File: src/rtl/serdes_tx_sched_if.sv
// Link-layer word stream into the serializer scheduler: valid/ready handshake.
// Master drives data and valid; slave returns ready.
interface serdes_tx_sched_if #(
  parameter int WORD_W = 10
);
  logic [WORD_W-1:0] s_data;
  logic              s_valid;
  logic              s_ready;

  modport master (output s_data, output s_valid, input s_ready);
  modport slave  (input s_data, input s_valid, output s_ready);
endinterface

File: src/rtl/serdes_tx_sched.sv
// Feeds the PISO one word per WORD_W-clock slot: FIFO head in RUN, idle char when empty, training pattern in TRAIN.
// Load registered on the slot boundary; s_ready = !full, no bypass from input to PISO.
module serdes_tx_sched #(
  parameter int                WORD_W     = 10,
  parameter int                FIFO_DEPTH = 4,
  parameter logic [WORD_W-1:0] IDLE_PAT   = 10'b0011111010,
  parameter logic [WORD_W-1:0] TRAIN_PAT  = 10'b1010101010
) (
  input  logic                            clk,
  input  logic                            rst,
  serdes_tx_sched_if.slave                s,
  input  logic                            tx_en,
  input  logic                            train_en,
  input  logic                            flush,
  output logic [WORD_W-1:0]               piso_par_in,
  output logic                            piso_load_en,
  output logic                            idle_ins,
  output logic [$clog2(FIFO_DEPTH):0]     fifo_level,
  output logic [1:0]                      mode
);

  localparam int PTR_W = $clog2(FIFO_DEPTH);
  localparam int LVL_W = PTR_W + 1;
  localparam int CNT_W = $clog2(WORD_W);

  typedef enum logic [1:0] {
    OFF   = 2'd0,
    TRAIN = 2'd1,
    RUN   = 2'd2
  } mode_t;

  mode_t             state_q;
  mode_t             next_mode;
  logic [CNT_W-1:0]  cnt;
  logic [WORD_W-1:0] mem [FIFO_DEPTH];
  logic [PTR_W-1:0]  rd_ptr;
  logic [PTR_W-1:0]  wr_ptr;
  logic [LVL_W-1:0]  level;
  logic              boundary;
  logic              full;
  logic              empty;
  logic              push;
  logic              pop;

  assign s.s_ready  = !rst && !full;
  assign fifo_level = level;
  assign mode       = state_q;

  always_comb begin
    boundary  = (cnt == '0);
    next_mode = !tx_en ? OFF : (train_en ? TRAIN : RUN);
    full      = (level == LVL_W'(FIFO_DEPTH));
    empty     = (level == '0);
    push      = s.s_valid && s.s_ready && !flush;
    // A flush on a RUN boundary empties the queue first, so that slot carries idle.
    pop       = boundary && (next_mode == RUN) && !empty && !flush;
  end

  always_ff @(posedge clk) begin
    if (push) begin
      mem[wr_ptr] <= s.s_data;
    end
  end

  always_ff @(posedge clk or posedge rst) begin
    if (rst) begin
      rd_ptr <= '0;
      wr_ptr <= '0;
      level  <= '0;
    end else if (flush) begin
      rd_ptr <= '0;
      wr_ptr <= '0;
      level  <= '0;
    end else begin
      if (push) begin
        wr_ptr <= wr_ptr + PTR_W'(1);
      end
      if (pop) begin
        rd_ptr <= rd_ptr + PTR_W'(1);
      end
      level <= level + LVL_W'(push) - LVL_W'(pop);
    end
  end

  always_ff @(posedge clk or posedge rst) begin
    if (rst) begin
      state_q      <= OFF;
      cnt          <= '0;
      piso_load_en <= 1'b0;
      piso_par_in  <= '0;
      idle_ins     <= 1'b0;
    end else if (boundary) begin
      state_q  <= next_mode;
      idle_ins <= 1'b0;
      if (next_mode == OFF) begin
        piso_load_en <= 1'b0;
        cnt          <= '0;
      end else begin
        piso_load_en <= 1'b1;
        cnt          <= CNT_W'(1);
        if (next_mode == TRAIN) begin
          piso_par_in <= TRAIN_PAT;
        end else if (pop) begin
          piso_par_in <= mem[rd_ptr];
        end else begin
          piso_par_in <= IDLE_PAT;
          idle_ins    <= 1'b1;
        end
      end
    end else begin
      piso_load_en <= 1'b0;
      idle_ins     <= 1'b0;
      cnt          <= (cnt == CNT_W'(WORD_W - 1)) ? '0 : cnt + CNT_W'(1);
    end
  end

endmodule

File: src/flat_wrapper.sv
// flat-port wrapper written by rule: the top's interface ports become plain ports
module serdes_tx_sched_flat 
#(
  parameter int                WORD_W     = 10,
  parameter int                FIFO_DEPTH = 4,
  parameter logic [WORD_W-1:0] IDLE_PAT   = 10'b0011111010,
  parameter logic [WORD_W-1:0] TRAIN_PAT  = 10'b1010101010
)
  (clk, rst, tx_en, train_en, flush, piso_par_in, piso_load_en, idle_ins, fifo_level, mode, s_s_data, s_s_valid, s_s_ready);
  serdes_tx_sched_if #(.WORD_W(WORD_W)) s_i ();
  input  logic clk;
  input  logic rst;
  input  logic tx_en;
  input  logic train_en;
  input  logic flush;
  output logic [WORD_W-1:0] piso_par_in;
  output logic piso_load_en;
  output logic idle_ins;
  output logic [$clog2(FIFO_DEPTH):0] fifo_level;
  output logic [1:0] mode;
  input wire logic [$bits(s_i.s_data)-1:0] s_s_data;
  input wire logic [$bits(s_i.s_valid)-1:0] s_s_valid;
  output wire logic [$bits(s_i.s_ready)-1:0] s_s_ready;
  assign s_i.s_data = s_s_data;
  assign s_i.s_valid = s_s_valid;
  assign s_s_ready = s_i.s_ready;
  serdes_tx_sched #(.WORD_W(WORD_W), .FIFO_DEPTH(FIFO_DEPTH), .IDLE_PAT(IDLE_PAT), .TRAIN_PAT(TRAIN_PAT)) u_core (.clk(clk), .rst(rst), .s(s_i), .tx_en(tx_en), .train_en(train_en), .flush(flush), .piso_par_in(piso_par_in), .piso_load_en(piso_load_en), .idle_ins(idle_ins), .fifo_level(fifo_level), .mode(mode));
endmodule
File: config.mk
export PLATFORM = asap7
export DESIGN_NAME = serdes_tx_sched_flat
export DESIGN_NICKNAME = d
export VERILOG_FILES = /design/src/rtl/serdes_tx_sched_if.sv /design/src/rtl/serdes_tx_sched.sv /design/src/flat_wrapper.sv
export SDC_FILE = /design/constraint.sdc
export NUM_CORES = 1
export LEC_CHECK = 0
export BUFFER_PORTS_ARGS = -buffer_cell BUFx4_ASAP7_75t_R
export CAP_MARGIN = 20
export CORE_MARGIN = 0.75
export CORE_UTILIZATION = 40
export CORNER = TC
export DETAILED_ROUTE_END_ITERATION = 16
export GPL_TIMING_DRIVEN = 0
export PLACE_DENSITY = 0.68
export SKIP_LAST_GASP = 1
export SYNTH_ARGS = -nofsm -noshare
export SYNTH_HDL_FRONTEND = slang
export SYNTH_SLANG_ARGS = --single-unit
File: constraint.sdc
# times in ps, capacitances in fF
create_clock -name clk -period 665 [get_ports clk]
set_input_delay 33.25 -clock clk [delete_from_list [all_inputs] [get_ports clk]]
set_output_delay 33.25 -clock clk [all_outputs]
set_load 1 [all_outputs]
File: asap7_excerpts/config.mk
# Some lines of asap7/config.mk
# The design's config.mk overrides what is set with ?=.
export DONT_USE_CELLS          = *x1p*_ASAP7* *xp*_ASAP7*
export DONT_USE_CELLS          += SDF* ICG*
export MIN_ROUTING_LAYER       ?= M2
export MIN_CLK_ROUTING_LAYER   ?= M4
export MAX_ROUTING_LAYER       ?= M7
File: asap7_excerpts/tech.lef
# Some lines of asap7/lef/asap7_tech_1x_201209.lef
LAYER M1
  TYPE ROUTING ;
  DIRECTION VERTICAL ;
  PITCH 0.036 ;
  WIDTH 0.018 ;
END M1
LAYER M2
  TYPE ROUTING ;
  DIRECTION HORIZONTAL ;
  WIDTH 0.018 ;
  PITCH 0.045 0.036 ;
END M2
LAYER M3
  TYPE ROUTING ;
  DIRECTION VERTICAL ;
  PITCH 0.036 ;
  WIDTH 0.018 ;
END M3
LAYER M4
  TYPE ROUTING ;
  DIRECTION HORIZONTAL ;
  PITCH 0.048 ;
  WIDTH 0.024 ;
END M4
LAYER M5
  TYPE ROUTING ;
  DIRECTION VERTICAL ;
  PITCH 0.048 ;
  WIDTH 0.024 ;
END M5
LAYER M6
  TYPE ROUTING ;
  DIRECTION HORIZONTAL ;
  PITCH 0.064 ;
  WIDTH 0.032 ;
END M6
LAYER M7
  TYPE ROUTING ;
  DIRECTION VERTICAL ;
  PITCH 0.064 ;
  WIDTH 0.032 ;
  TYPE ROUTING ;
  DIRECTION VERTICAL ;
END M7
# Some lines of asap7/lef/asap7sc7p5t_28_R_1x_220121a.lef
SITE asap7sc7p5t
  CLASS CORE ;
  SIZE 0.054 BY 0.270 ;
END asap7sc7p5t
File: asap7_excerpts/setRC.tcl
# Some lines of asap7/setRC.tcl
# Resistance in kohm and capacitance in fF, per um of wire. Final timing uses extracted values instead.
set_layer_rc -layer M2 -resistance 4.62311E-02 -capacitance 1.84542E-01
set_layer_rc -layer M3 -resistance 3.63251E-02 -capacitance 1.53955E-01
set_layer_rc -layer M4 -resistance 2.03083E-02 -capacitance 1.89434E-01
set_layer_rc -layer M5 -resistance 1.93005E-02 -capacitance 1.71593E-01
set_layer_rc -layer M6 -resistance 1.18619E-02 -capacitance 1.76146E-01
set_layer_rc -layer M7 -resistance 1.25311E-02 -capacitance 1.47030E-01
set_wire_rc -signal -resistance 3.23151E-02 -capacitance 1.73323E-01
set_wire_rc -clock -resistance 5.13971E-02 -capacitance 1.44549E-01
File: asap7_excerpts/cells.lib
/* Parts of the Liberty data used for synthesis and timing (excerpt, values as in the source).
   Cells: for some kinds of gate, the type with the most total area after synthesis of run 1. Some
   cells of the worst setup path after synthesis of run 1 are included. Delay tables are given for
   some arcs of that path, cut to the rows and columns near its slews and loads. Where several
   tables fit an arc's edges, the slowest sets its delay; tables that set no delay on this path are
   left out. The other tables are samples, cut to their first index points. Units and nominal
   conditions, the same in each file, are given once. Other cells, attributes and tables are
   omitted. */
/* asap7/lib/NLDM/asap7sc7p5t_AO_RVT_TT_nldm_211120.lib.gz */
library (asap7sc7p5t_AO_RVT_TT_nldm_211120) {
  delay_model : table_lookup;
  capacitive_load_unit (1,ff);
  leakage_power_unit : "1pW";
  time_unit : "1ps";
  voltage_unit : "1V";
  nom_temperature : 25;
  nom_voltage : 0.7;
  operating_conditions (PVT_0P7V_25C) {
    process : 1;
    temperature : 25;
    voltage : 0.7;
  }
  cell (AO21x1_ASAP7_75t_R) {
    area : 0.08748;
    leakage_power () {
      value : 121.333;
    }
    pin (Y) {
      direction : output;
      function : "(A1 * A2) + (B)";
      max_capacitance : 46.08;
    }
    pin (A1) {
      direction : input;
      capacitance : 0.556025;
    }
    pin (A2) {
      direction : input;
      capacitance : 0.57002;
    }
    pin (B) {
      direction : input;
      capacitance : 0.570737;
    }
  }
}
/* asap7/lib/NLDM/asap7sc7p5t_INVBUF_RVT_TT_nldm_220122.lib.gz */
library (asap7sc7p5t_INVBUF_RVT_TT_nldm_211120) {
  lu_table_template (delay_template_7x7_x1) {
    variable_1 : input_net_transition;
    variable_2 : total_output_net_capacitance;
  }
  cell (BUFx6f_ASAP7_75t_R) {
    area : 0.1458;
    pin (Y) {
      direction : output;
      function : "A";
      max_capacitance : 184.32;
      timing () {
        related_pin : "A";
        timing_sense : positive_unate;
        timing_type : combinational;
        cell_rise (delay_template_7x7_x1) {
          index_1 ("5, 10, 20");
          index_2 ("5.76, 11.52");
          values ( \
            "17.1104, 21.3629", \
            "18.8364, 23.095", \
            "22.1322, 26.3731" \
          );
        }
      }
    }
    pin (A) {
      direction : input;
      capacitance : 1.20287;
    }
  }
  cell (INVx1_ASAP7_75t_R) {
    area : 0.04374;
    leakage_power () {
      value : 51.1588;
    }
    pin (Y) {
      direction : output;
      function : "!A";
      max_capacitance : 46.08;
    }
    pin (A) {
      direction : input;
      capacitance : 0.619928;
    }
  }
  cell (INVx3_ASAP7_75t_R) {
    area : 0.0729;
    pin (Y) {
      direction : output;
      function : "!A";
      max_capacitance : 92.16;
      timing () {
        related_pin : "A";
        timing_sense : negative_unate;
        timing_type : combinational;
        cell_rise (delay_template_7x7_x1) {
          index_1 ("20, 40, 80");
          index_2 ("1.44, 2.88");
          values ( \
            "9.74644, 12.6132", \
            "12.9711, 17.0825", \
            "17.4145, 23.0968" \
          );
        }
      }
    }
    pin (A) {
      direction : input;
      capacitance : 1.76686;
    }
  }
}
/* asap7/lib/NLDM/asap7sc7p5t_SEQ_RVT_TT_nldm_220123.lib */
library (asap7sc7p5t_SEQ_RVT_TT_nldm_220123) {
  lu_table_template (delay_template_7x7) {
    variable_1 : input_net_transition;
    variable_2 : total_output_net_capacitance;
  }
  power_lut_template (passive_power_template_7x1) {
    variable_1 : input_transition_time;
  }
  cell (DFFASRHQNx1_ASAP7_75t_R) {
    area : 0.37908;
    pin (QN) {
      direction : output;
      function : "IQN";
      max_capacitance : 46.08;
      timing () {
        related_pin : "CLK";
        timing_sense : non_unate;
        timing_type : rising_edge;
        cell_rise (delay_template_7x7) {
          index_1 ("5, 10");
          index_2 ("2.88, 5.76");
          values ( \
            "65.0016, 79.1087", \
            "66.7304, 80.8384" \
          );
        }
      }
    }
    pin (CLK) {
      direction : input;
      capacitance : 0.462899;
    }
    pin (D) {
      direction : input;
      capacitance : 0.561679;
    }
    pin (RESETN) {
      direction : input;
      capacitance : 0.73979;
    }
    pin (SETN) {
      direction : input;
      capacitance : 1.07945;
    }
    ff (IQN,IQNN) {
      clear : "!SETN";
      clocked_on : "CLK";
      next_state : "!D";
      preset : "!RESETN";
    }
  }
  cell (DFFHQNx1_ASAP7_75t_R) {
    area : 0.2916;
    leakage_power () {
      value : 229.737;
    }
    pin (QN) {
      direction : output;
      function : "IQN";
      max_capacitance : 46.08;
    }
    pin (CLK) {
      direction : input;
      capacitance : 0.474736;
      internal_power () {
        when : "(!D * !QN)";
        fall_power (passive_power_template_7x1) {
          index_1 ("5, 10");
          values ( \
            "0.573837, 0.570405" \
          );
        }
      }
    }
    pin (D) {
      direction : input;
      capacitance : 0.558822;
    }
    ff (IQN,IQNN) {
      clocked_on : "CLK";
      next_state : "!D";
    }
  }
}
/* asap7/lib/NLDM/asap7sc7p5t_SIMPLE_RVT_TT_nldm_211120.lib.gz */
library (asap7sc7p5t_SIMPLE_RVT_TT_nldm_211120) {
  lu_table_template (delay_template_7x7_x1) {
    variable_1 : input_net_transition;
    variable_2 : total_output_net_capacitance;
  }
  cell (AND2x2_ASAP7_75t_R) {
    area : 0.08748;
    pin (Y) {
      direction : output;
      function : "(A * B)";
      max_capacitance : 92.16;
      timing () {
        related_pin : "B";
        timing_sense : positive_unate;
        timing_type : combinational;
        cell_rise (delay_template_7x7_x1) {
          index_1 ("5, 10, 20");
          index_2 ("1.44, 2.88, 5.76");
          values ( \
            "19.3874, 22.9997, 29.2926", \
            "21.042, 24.6474, 30.9179", \
            "24.0901, 27.6689, 33.958" \
          );
        }
      }
    }
    pin (A) {
      direction : input;
      capacitance : 0.483326;
    }
    pin (B) {
      direction : input;
      capacitance : 0.526322;
    }
  }
  cell (AND4x1_ASAP7_75t_R) {
    area : 0.10206;
    leakage_power () {
      value : 92.1278;
    }
    pin (Y) {
      direction : output;
      function : "(A * B * C * D)";
      max_capacitance : 46.08;
    }
    pin (A) {
      direction : input;
      capacitance : 0.59462;
    }
    pin (B) {
      direction : input;
      capacitance : 0.552521;
    }
    pin (C) {
      direction : input;
      capacitance : 0.549304;
    }
    pin (D) {
      direction : input;
      capacitance : 0.567779;
    }
  }
  cell (NAND2x2_ASAP7_75t_R) {
    area : 0.1458;
    pin (Y) {
      direction : output;
      function : "(!A) + (!B)";
      max_capacitance : 92.16;
      timing () {
        related_pin : "B";
        timing_sense : negative_unate;
        timing_type : combinational;
        cell_fall (delay_template_7x7_x1) {
          index_1 ("20, 40");
          index_2 ("5.76, 11.52");
          values ( \
            "17.8812, 26.0806", \
            "23.338, 32.9277" \
          );
        }
      }
    }
    pin (A) {
      direction : input;
      capacitance : 1.92205;
    }
    pin (B) {
      direction : input;
      capacitance : 2.03952;
    }
  }
  cell (XNOR2x1_ASAP7_75t_R) {
    area : 0.17496;
    pin (Y) {
      direction : output;
      function : "(A * B) + (!A * !B)";
      max_capacitance : 46.08;
      timing () {
        related_pin : "B";
        timing_sense : positive_unate;
        timing_type : combinational;
        when : "A";
        cell_rise (delay_template_7x7_x1) {
          index_1 ("10, 20, 40");
          index_2 ("0.72, 1.44");
          values ( \
            "20.511, 22.589", \
            "22.8288, 24.8575", \
            "26.5616, 28.6793" \
          );
        }
      }
    }
    pin (A) {
      direction : input;
      capacitance : 1.51956;
    }
    pin (B) {
      direction : input;
      capacitance : 1.51635;
    }
  }
}
Word-level counts from Yosys, hierarchy flattened
Memory sizes are Yosys's and may differ from the RTL's.
Cells that the tools add are included.

operators by class
  $add $sub $neg = 5
  eq/ne operators = 4
  reduce and logical (&&, ||, !) cells = 16
  bitwise logic cells = 1
  multiplexer cells = 20

operator list
  cell                                            count
  2-to-1 mux 10 bit                               2
  2-to-1 mux 2 bit                                6
  2-to-1 mux 1 bit                                9
  2-to-1 mux 4 bit                                2
  logical AND 1 bit                               6
  adder 2 x 1 -> 2 bit (second input constant)    2
  adder 4 x 1 -> 4 bit (second input constant)    1
  == test 4 bit (second input constant)           1
  zero test 1 bit                                 4
  zero test 4 bit                                 1
  nonzero test 2 bit                              2
  adder 3 x 1 -> 3 bit                            1
  == test 3 bit (second input constant)           1
  zero test 3 bit                                 1
  2-to-1 mux 3 bit                                1
  subtractor 3 x 1 -> 3 bit                       1
  == test 2 x 1 -> 1 bit (second input constant)  1
  == test 2 bit (second input constant)           1
  zero test 2 bit                                 1
  AND reduction 2 bit                             1
  inverter 1 bit                                  1

storage, ports and cells
  memories = 1
  bits in writable memories = 40
  flip-flop bits (word level) = 25
  bits of input ports = 16
  logic and storage cells = 55

memories
  memory      words  width  read ports  clocked after Yosys merged registers in  write ports  RTL line               text
  u_core.mem  4      10     1           0                                        1            serdes_tx_sched.sv:35  logic [WORD_W-1:0] mem [FIFO_DEPTH];

Logic depth before layout (Yosys ltp)
Gate-level depths: netlist of run 1.

  word-level depth = 10
  mapped depth = 11

Worst setup path after synthesis of run 1
OpenSTA, ideal clock, no wires.

  path kind = register to register
  start point = register u_core.cnt[0]
  end point = register u_core.level[2] (netlist: u_core.fifo_level[2])
  arrival time = 356.4 ps
  period minus slack after synthesis = 375.2 ps
  path buffers = 1
  cell stages (with the launch flop) = 12
  data required time = 646.2 ps
  setup slack = 289.8 ps
  cell sequence = DFFASRHQNx1 AND4x2 NAND2x2 INVx3 AND4x1 BUFx6f XNOR2x1 AND3x1 FAx1 XNOR2x2 XNOR2x2 AND2x2

between the ends
  longest elaborated chain between the ends = 6

ends and longest elaborated chain
  what                            RTL line                text
  from (decl)                     serdes_tx_sched.sv:34   logic [CNT_W-1:0] cnt;
  from (signal assigned)          serdes_tx_sched.sv:113  cnt <= (cnt == CNT_W'(WORD_W - 1)) ? '0 : cnt + CNT_W'(1);
  zero test 4 bit                 serdes_tx_sched.sv:50   boundary = (cnt == '0);
  logical AND 1 bit (3 in a row)  serdes_tx_sched.sv:56   pop = boundary && (next_mode == RUN) && !empty && !flush;
  subtractor 3 x 1 -> 3 bit       serdes_tx_sched.sv:81   level <= level + LVL_W'(push) - LVL_W'(pop);
  2-to-1 mux 3 bit                serdes_tx_sched.sv:70   end else if (flush) begin
  to (signal assigned)            serdes_tx_sched.sv:81
  to (decl)                       serdes_tx_sched.sv:38   logic [LVL_W-1:0] level;

No other way between the ends.
A chain may end at the register's enable or synchronous reset.

Worst setup path after layout of run 1
Same ends and word-level chain as after synthesis.

Use of the excerpt's cells after synthesis of run 1
cells by type
  cell type                      count  area of all instances (um2)
  DFFHQNx1                       40     11.664
  DFFASRHQNx1                    25     9.477
  AND4x1                         43     4.389
  AO21x1                         50     4.374
  INVx1                          68     2.974
  AND2x2                         7      0.612
  XNOR2x1                        1      0.175
  BUFx6f                         1      0.146
  NAND2x2                        1      0.146
  INVx3                          1      0.073
  types not in the excerpt (26)  120    12.728
  total                          357    46.758

Slew, load and delay along the worst setup path after synthesis of run 1
OpenSTA, ideal clock, no wires.

start of the path
  path kind = register to register
  launch clock arrival = 0.0 ps

arc by arc
  cell type    timing arc  transitions  input transition (ps)  load (fF)  arc delay (ps)
  DFFASRHQNx1  CLK->QN     rise->rise   0.0                    3.79       67.7
  AND4x2       B->Y        rise->rise   46.9                   3.21       49.3
  NAND2x2      B->Y        rise->fall   25.3                   7.17       21.4
  INVx3        A->Y        fall->rise   28.5                   2.07       12.6
  AND4x1       C->Y        rise->rise   13.9                   1.20       33.6
  BUFx6f       A->Y        rise->rise   19.0                   8.39       23.7
  XNOR2x1      B->Y        rise->rise   16.7                   0.55       21.6
  AND3x1       C->Y        rise->rise   15.9                   1.49       29.3
  FAx1         CI->CON     rise->fall   19.6                   0.84       19.5
  XNOR2x2      B->Y        fall->fall   32.6                   0.84       31.2
  XNOR2x2      B->Y        fall->rise   10.9                   0.53       27.9
  AND2x2       B->Y        rise->rise   9.4                    0.56       18.6

end of the path
  arrival time = 356.4 ps
  data required time = 646.2 ps
  setup slack = 289.8 ps

==> flow_summary.ini, run 1 <==
[clock_network]
clock_latency_ps = 63
root_buffer = BUFx4
cts_buffer_depth = 2
clkSlewWorstSetupHoldPaths_ps = 23
cts_resized = 0
cts_buffers = 9
cts.htree.levels = 3
cts_tree = done
clock-sinks = 65
postCtsSetupBuffers = 0

[critical_path]
critPathKind = reg2reg
arrival_ps = 446
endpoint_kind = flop
crit_top_cell = XNOR2x2
r2r-end = u_core.fifo_level[2]
crit_path_max_fanout = 9
path_cells = AND4x2 > NAND2x2 > INVx3 > AND4x1 > BUFx6f > XNOR2x1 > AND3x1 > FAx1 > XNOR2x2 > XNOR2x2 > AND2x2
slowest_delay_ps = 79
r2r_setup_slack_ps = 264
cp_slowest_cell = DFFASRHQNx1
crit_path_start_kind = flop
r2r_cells = 11
rr_startpoint = u_core.cnt[0]
worstPathRequired_ps = 710

[worst_hold_path]
whs_path_depth = 3
min_to = u_core.idle_ins
hold_class = in2reg
worstHoldStart = train_en

[power_and_ir_drop]
power_density_mw_per_mm2 = 6568
peakVddDrop_v = 0.003076
switchingPower_mw = 0.1133
power_switching_share = 0.3117
p_comb_frac = 0.296
internal-power_mw = 0.2502
p_clk_frac = 0.235
seqPwrFrac = 0.469
leakagePower_nw = 45.73

[finish]
area_growth_syn_to_layout_pct = 18.37
multi_input_area_um2 = 20.67
fin_area_um2 = 55.35
layout.nets = 444
diodes = 0
drive_gt1_frac = 0.2824
final-seq-area_um2 = 21.14
final.fill_count = 622

[route]
dr.pass1.iters = 4
drt_iter0_drc = 41
drc = 0
vias = 3413
drt.antenna.violating_nets = 0
wl_m3_um = 474
wl_per_cell_um = 1.861
routed_via_density = 6.692
drt-total-wl_um = 949
m2Wirelength_um = 379
wl_m4_um = 76

[yosys]
synth_compound_area_frac = 0.1949
yosys-top-cells-area = DFFHQNx1 25%, DFFASRHQNx1 20%, AND4x1 9.4%
ys_seq_area_frac = 0.4521
synth_top_area_frac = 0.2495
synth_top_cell_by_area = DFFHQNx1
synthTopCellsByCount = 68 x INVx1, 50 x AO21x1, 43 x AND4x1, 40 x DFFHQNx1
synth_area_um2 = 46.76
synth_xor_xnor_area_share = 0.01746
synth_flop_cell = DFFHQNx1
yosys.area_share.simple = 0.2254
synthAdderAreaFrac = 0.004365
syn_inst = 357
avgSynthCellArea_um2 = 0.1310
synth_comb_area_leader = simple AND/OR/NAND/NOR gates
synthArstFlopShare = 0.3846
post-synth-top-count-cell = INVx1
synth.distinct_cells = 36
ys_ff_latch = 65
yosysWarnings = 1

[die]
die_y_um = 12.31
die-area_um2 = 151.6
core_um2 = 113.7
rows = 39
die_x_um = 12.31
io_pins = 34
start_util = 0.4112

[timing]
post-route-min-period_ps = 401.4
finalCritPeriodShare = 0.6037
setup_viol = 0
slew_headroom = 0.3012
fin_tns_setup_ps = 0
hold_viol_final = 0
fmax_mhz = 2491
tightestPinTransition_ps = 223.6
finalClockSkew_ps = 3.824
maxSlewViolCount = 0
rsz0062_at_grt = false

[placed_design]
numPortBuffers = 33
dp_hpwl_um = 677.2
placed_area_um2 = 53.45
gp_routability_congestion = 0.5410

[job]
drv_cap = 0

[run_status]
outcome = finished, final reports clean

[grt]
grt_max_degree = 27
grt_pass1_vias = 3177
overflow = 0
grt_pass1_wl_um = 1523
grt_usage = 0.07974
how the worst max path moves through the flow:
stage	start	to	slack [ps]	cells after the start
floorplan	u_core.cnt[0]	u_core.fifo_level[2]	290	11
global placement	u_core.cnt[0]	u_core.fifo_level[2]	272	11
detailed placement	u_core.cnt[0]	u_core.fifo_level[2]	271	11
CTS	u_core.cnt[0]	u_core.fifo_level[2]	266	11
global route	u_core.cnt[0]	u_core.fifo_level[2]	252	11
finish	u_core.cnt[0]	u_core.fifo_level[2]	264	11
cell families (layout without fill, tap and decap cells):
family | Yosys count | after routing
other cells | 1 | 25
xor+xnor | 5 | 5
compound gates | 88 | 88
fa+ha+maj | 1 | 1
simple gates | 104 | 104
flops | 65 | 65
buf+inv | 93 | 144
worst max-delay path: cells and delay by family, from the launching register on:
kind / cells / cell delay (ps)
flops: 1 / 79
fa+ha+maj: 1 / 21
xor+xnor: 3 / 83
simple gates: 5 / 160
buf+inv: 2 / 38
flip-flops by register name (all words and copies together), names as in the netlist:
register	cells
u_core.cnt	4
u_core.fifo_level	3
u_core.idle_ins	1
u_core.mem	40
u_core.mode	2
u_core.piso_load_en	1
u_core.piso_par_in	10
u_core.rd_ptr	2
u_core.wr_ptr	2
what timing repair did:
action                     in CTS  in global routing
hold endpoints to repair        1                  1
setup endpoints to repair       0                  0
hold buffers                    1                  1
power by group through the flow:
stage	Sequential (mW)	Clock, mW	Combinational (mW)
2_1_floorplan	0.173	0	0.0815
3_3_place_gp	0.175	0	0.106
3_5_place_dp	0.175	0	0.107
4_1_cts	0.171	0.0858	0.108
5_1_grt	0.172	0.0899	0.114
6_report	0.170	0.0854	0.108
stage by stage:
stage          instances  hold slack (ps)  worst slack, ps  power (mW)    util
2_1_floorplan        381            30.34            289.8      0.2541       -
3_3_place_gp         492            55.51            272.1      0.2805  0.4700
3_5_place_dp         492            55.88            271.0      0.2822  0.4700
4_1_cts              509            1.671            265.6      0.3642  0.4860
5_1_grt              510            7.590            251.8      0.3764  0.4867
6_report             510            8.751            263.6      0.3635  0.4867
final cells by class:
cell class                 instances  share of cell area
sequential                        65              0.3820
tie                               25             0.01976
tap                               78             0.04110
inverter                          69             0.05506
clock buffer                      11             0.02345
clock inverter                     5            0.008166
buffer                            24             0.03346
timing repair buffer              35             0.06349
multi-input combinational        198              0.3736
layer usage:
layer | global-route usage | up-vias | share of wire
M4 | 0.01756 | 24 | 0.080
M3 | 0.1601 | 190 | 0.50
M7 | 0 | - | 0
M6 | 0 | 0 | 0
M5 | 0.02176 | 0 | 0.020
M2 | 0.1894 | 1872 | 0.40
M1 | - | 1327 | -
layout by cell type, fill, tap and decap left out, drive strengths merged:
cell type,n
INV,74
BUF,70
AO21,50
AND4,44
DFFHQN,40
OA211,25
DFFASRHQN,25
TIEHI,25
NAND2,25
AND2,7
NOR2,7
AND3,6
NAND3,5
OR3,4
XNOR2,4
OA21,3
OR4,3
OAI21,2
AOI22,2
AO22,2
AO31,1
AO211,1
XOR2,1
OA22,1
OR5,1
AOI21,1
NOR3,1
AND5,1
FA,1
(Power assumes the default switching activity.)
==> inputs of run 2 (changes only) <==
--- a/config.mk
+++ b/config.mk
@@ -12,7 +12,7 @@
 export CORNER = TC
 export DETAILED_ROUTE_END_ITERATION = 16
 export GPL_TIMING_DRIVEN = 0
-export PLACE_DENSITY = 0.68
+export PLACE_DENSITY = 0.71
 export SKIP_LAST_GASP = 1
 export SYNTH_ARGS = -nofsm -noshare
 export SYNTH_HDL_FRONTEND = slang
==> constraint.sdc (replaced) <==
# times in ps, capacitances in fF
create_clock -name clk -period 350 [get_ports clk]
set_input_delay 17.5 -clock clk [delete_from_list [all_inputs] [get_ports clk]]
set_output_delay 17.5 -clock clk [all_outputs]
set_load 1 [all_outputs]
==> flow_summary.ini, run 2 (same netlist as run 1, synthesis figures left out) <==
[run_status]
outcome = finished with violations
violations = negative setup slack

[placed_design]
gp_routability_congestion = 0.5462
numPortBuffers = 33
dp_hpwl_um = 664.7
place_inst = 492
placed_area_um2 = 53.45

[grt]
grt_usage = 0.08167
overflow = 0
grt_pass1_vias = 3221
grt_pass1_wl_um = 1553
grt_max_degree = 27

[finish]
postLayoutCoreUtil = 0.5046
fin_area_um2 = 57.39
area_growth_syn_to_layout_pct = 22.73
layout_common_cells = 68 x INVx1, 50 x AO21x1, 43 x AND4x1
mostFrequentLayoutCell = INVx1
drive_gt1_frac = 0.3231
layout.nets = 470
regMostFlops = u_core.mem
diodes = 0
largest_register_ffs = 40
fin_cells = 536
top_regs = u_core.mem: 40 flops, u_core.piso_par_in: 10 flops, u_core.cnt: 4 flops

[critical_path]
r2r_cells = 11
cpLargestDelayFamily = simple AND/OR/NAND/NOR gates
crit_top_cell = XNOR2x2
arrival_ps = 400
path_cells = AND4x2 > NAND2x2 > INVx3 > AND4x1 > BUFx6f > XNOR2x1 > AND3x1 > FAx1 > XNOR2x2 > XNOR2x2 > AND2x2
endpoint_kind = flop
r2r-end = u_core.fifo_level[2]
r2r_setup_slack_ps = -4
critPathKind = reg2reg
worstPathRequired_ps = 396
slowest_delay_ps = 63
cp_slowest_cell = DFFASRHQNx1
crit_buf_inv = 2
crit_path_start_kind = flop
crit_path_max_fanout = 3
rr_startpoint = u_core.cnt[1]

[timing]
post-route-min-period_ps = 353.7
maxSlewViolCount = 0
setup_ws_ps = -3.734
fmax_mhz = 2827
finalCritPeriodShare = 1.011
fin_tns_setup_ps = -3.734
fin_hold_ws_ps = 2.108
tightestPinTransition_ps = 224.1
slew_headroom = 0.2997
rsz0062_at_grt = true
setup_viol = 1
hold_viol_final = 0
finalClockSkew_ps = 4.226

[route]
wl_per_cell_um = 1.772
dr.pass1.iters = 4
drc = 0
wl_m3_um = 462
wl_m4_um = 109
routed_via_density = 6.500
drt_iter0_drc = 89
m2Wirelength_um = 354
vias = 3484
drt.antenna.violating_nets = 0
drt-total-wl_um = 950

[worst_hold_path]
worstHoldStart = flush
whs_path_depth = 4
hold_class = in2reg
min_to = u_core.fifo_level[1]

[job]
drv_cap = 0

[die]
die_x_um = 12.31
start_util = 0.4112
die_y_um = 12.31
die-area_um2 = 151.6
core_um2 = 113.7
io_pins = 34
rows = 39

[power_and_ir_drop]
peakVddDrop_v = 0.005352
leakagePower_nw = 48.60
power_density_mw_per_mm2 = 12300

[clock_network]
clock_latency_ps = 62
clock-sinks = 65
clkSlewWorstSetupHoldPaths_ps = 24
cts.htree.levels = 3
cts_resized = 0
cts_buffers = 9
cts_tree = done
cts_buffer_depth = 2
root_buffer = BUFx4
run 2: cell count changes in the layout (fill, tap and decap cells not counted):
cell | before | now
BUFx3 | 2 | 16
BUFx2 | 23 | 35
BUFx4f | 0 | 1
BUFx8 | 1 | 0
run 2: how the worst max path moves through the flow:
stage	startpoint	endpoint	slack, ps	cells after the start
final	u_core.cnt[1]	u_core.fifo_level[2]	-4	11
after global routing	u_core.cnt[1]	u_core.fifo_level[2]	-14	11
after CTS	u_core.cnt[2]	u_core.fifo_level[2]	-5	11
after detailed placement	u_core.cnt[0]	u_core.fifo_level[2]	-43	11
after global placement	u_core.cnt[0]	u_core.fifo_level[2]	-41	11
after floorplan	u_core.cnt[0]	u_core.fifo_level[2]	-24	11
run 2: worst register-to-register path, delay by kind of cell, from the launching register on:
family | cells | stage delay, ps
XOR/XNOR | 3 | 81
adder cells (fa/ha/maj) | 1 | 23
buffers and inverters | 2 | 29
flip-flops | 1 | 63
AND/OR/NAND/NOR | 5 | 143
run 2: layout make-up:
class                      instances  area (µm²)
tap                               78       2.274
tie                               25       1.094
inverter                          69       3.047
multi-input combinational        198       20.67
timing repair buffer              61       5.613
clock buffer                      11       1.239
fill                             592       56.34
clock inverter                     5      0.4520
buffer                            24       1.852
sequential                        65       21.14
run 2: through the flow:
stage	setup WS, ps	total power [mW]
floorplan	-24.13	0.4829
global placement	-41.30	0.5325
detailed placement	-43.06	0.5358
CTS	-4.637	0.7010
global route	-13.92	0.7300
finish	-3.734	0.7059
run 2: timing repair:
item | in CTS | in global routing
setup endpoints to repair | 2 | 1
cloned | 0 | 0
endpoints found under the hold margin | 43 | 0
setup buffers | 11 | 3
hold buffers | 14 | 0
pin swaps | 3 | 4
run 2: report_power, final:
part           switching (mW)  leakage [nW]  internal (mW)
logic                   0.104          33.5          0.127
clock network          0.0867          2.05         0.0707
registers              0.0281          13.1          0.289
total                   0.219          48.6          0.487
run 2: layer usage:
metal / track usage / vias to the layer above
M3: 0.1617 / 234
M5: 0.02397 / 3
M4: 0.01969 / 27
M6: 0 / 2
M7: 0 / -
M1: - / 1379
M2: 0.1937 / 1839
==> inputs of run 3 (changes only) <==
--- a/config.mk
+++ b/config.mk
@@ -11,9 +11,9 @@
 export CORE_UTILIZATION = 40
 export CORNER = TC
 export DETAILED_ROUTE_END_ITERATION = 16
-export GPL_TIMING_DRIVEN = 0
 export PLACE_DENSITY = 0.71
 export SKIP_LAST_GASP = 1
+export SLEW_MARGIN = 20
 export SYNTH_ARGS = -nofsm -noshare
 export SYNTH_HDL_FRONTEND = slang
 export SYNTH_SLANG_ARGS = --single-unit
==> flow_summary.ini, run 3 (same netlist as run 1, synthesis figures left out) <==
[run_status]
outcome = finished, final reports clean

[grt]
grt_max_degree = 46
grt_usage = 0.07726
grt_pass1_vias = 3253
grt_pass1_wl_um = 1498
overflow = 0

[critical_path]
crit_path_start_kind = flop
endpoint_kind = flop
r2r-end = u_core.fifo_level[2]
r2r_cells = 10
worstPathRequired_ps = 396
crit_path_max_fanout = 4
r2r_setup_slack_ps = 6
rr_startpoint = u_core.cnt[2]
arrival_ps = 390
critPathKind = reg2reg

[placed_design]
place_ws_ps = 6.039
numPortBuffers = 33
gp_routability_congestion = 0.5547
dp_hpwl_um = 620.9
place_inst = 488

[route]
drc = 0
drt.antenna.violating_nets = 0
wl_m3_um = 447
wl_m4_um = 71
m2Wirelength_um = 360
wl_per_cell_um = 1.731
dr.pass1.iters = 4
vias = 3386
drt_iter0_drc = 78
drt-total-wl_um = 902
routed_via_density = 6.499

[finish]
drive_gt1_frac = 0.3025
largest_register_ffs = 40
diodes = 0
mostFrequentLayoutCell = INVx1
multi_input_area_um2 = 20.69
postLayoutCoreUtil = 0.4999
final.fill_count = 598
layout.nets = 455
top_regs = u_core.mem: 40 flops, u_core.piso_par_in: 10 flops, u_core.cnt: 4 flops
regMostFlops = u_core.mem
layout_common_cells = 68 x INVx1, 50 x AO21x1, 42 x AND4x1, 42 x BUFx4, 40 x DFFHQNx1
area_growth_syn_to_layout_pct = 21.58
fin_cells = 521
final-seq-area_um2 = 21.14

[timing]
hold_viol_final = 0
finalClockSkew_ps = 3.759
tightestPinTransition_ps = 125.4
post-route-min-period_ps = 343.8
setup_viol = 0
slew_headroom = 0.6080
fmax_mhz = 2909
rsz0062_at_grt = true
maxSlewViolCount = 0
finalCritPeriodShare = 0.9823
setup_ws_ps = 6.182

[clock_network]
root_buffer = BUFx4
cts_tree = done
clock-sinks = 65
cts_buffer_depth = 2
clock_latency_ps = 62
cts_buffers = 9
clkSlewWorstSetupHoldPaths_ps = 23
cts.htree.levels = 3

[die]
io_pins = 34
die-area_um2 = 151.6
rows = 39
die_x_um = 12.31
die_y_um = 12.31
start_util = 0.4112
core_um2 = 113.7

[power_and_ir_drop]
power_density_mw_per_mm2 = 12880
leakagePower_nw = 47.98
peakVddDrop_v = 0.005486

[worst_hold_path]
min_to = u_core.fifo_level[1]
whs_path_depth = 4
worstHoldStart = flush
hold_class = in2reg

[job]
drv_cap = 0
-- run 3: through the flow --
step           power, mW  hold WS, ps  area [µm²]  TNS [ps]
2_1_floorplan     0.4829        14.59       47.81    -24.13
3_3_place_gp      0.5421        39.79       53.46         0
3_5_place_dp      0.5469        41.10       53.46         0
4_1_cts           0.7327        2.035       56.67         0
5_1_grt           0.7580        2.372       56.85    -1.654
6_report          0.7324        3.182       56.85         0
-- run 3: layout make-up --
| type | instances | share of cell area |
|---|---|---|
| Clock buffer | 12 | 0.03052 |
| Inverter | 69 | 0.05360 |
| Tap cell | 78 | 0.04001 |
| Multi-Input combinational cell | 198 | 0.3639 |
| Sequential cell | 65 | 0.3719 |
| Clock inverter | 4 | 0.006412 |
| Timing Repair Buffer | 70 | 0.1144 |
| Tie cell | 25 | 0.01924 |
-- run 3: worst max-delay path, stage by stage, from the launching register on --
cell and delay (ps):
DFFASRHQNx1 63, AND4x2 45, NAND2x2 13, INVx3 8, AND4x2 43, XNOR2x1 25
AND3x1 31, FAx1 22, XNOR2x2 30, XNOR2x2 28, AND2x2 19
-- run 3: routing by layer --
metal / track usage / share of wire / up-vias
M7: 0 / 0 / -
M1: - / - / 1350
M4: 0.01756 / 0.079 / 23
M5: 0.02893 / 0.027 / 0
M3: 0.1527 / 0.50 / 165
M6: 0 / 0 / 0
M2: 0.1789 / 0.40 / 1848
-- run 3: repair_timing --
action | 4_1_cts | 5_1_grt
resized for setup | 1 | 0
endpoints found under the setup margin | 1 | 1
hold buffers | 15 | 0
hold endpoints to repair | 69 | 0
setup buffers | 0 | 2
pin swaps | 0 | 1
-- run 3: worst max-delay path by stage --
stage	slack (ps)	to	cells after the start	start
floorplan	-24	u_core.fifo_level[2]	11	u_core.cnt[0]
global placement	13	u_core.fifo_level[2]	10	u_core.cnt[2]
detailed placement	6	u_core.fifo_level[2]	10	u_core.cnt[1]
CTS	4	u_core.fifo_level[2]	10	u_core.cnt[1]
global route	-2	u_core.fifo_level[2]	10	u_core.cnt[0]
finish	6	u_core.fifo_level[2]	10	u_core.cnt[2]
-- run 3: where the power goes --
group	leakage (nW)	internal (mW)	switching, mW
Sequential	13.1	0.289	0.0282
Clock	2.77	0.102	0.0864
Combinational	32.1	0.124	0.103
Total	48.0	0.515	0.217
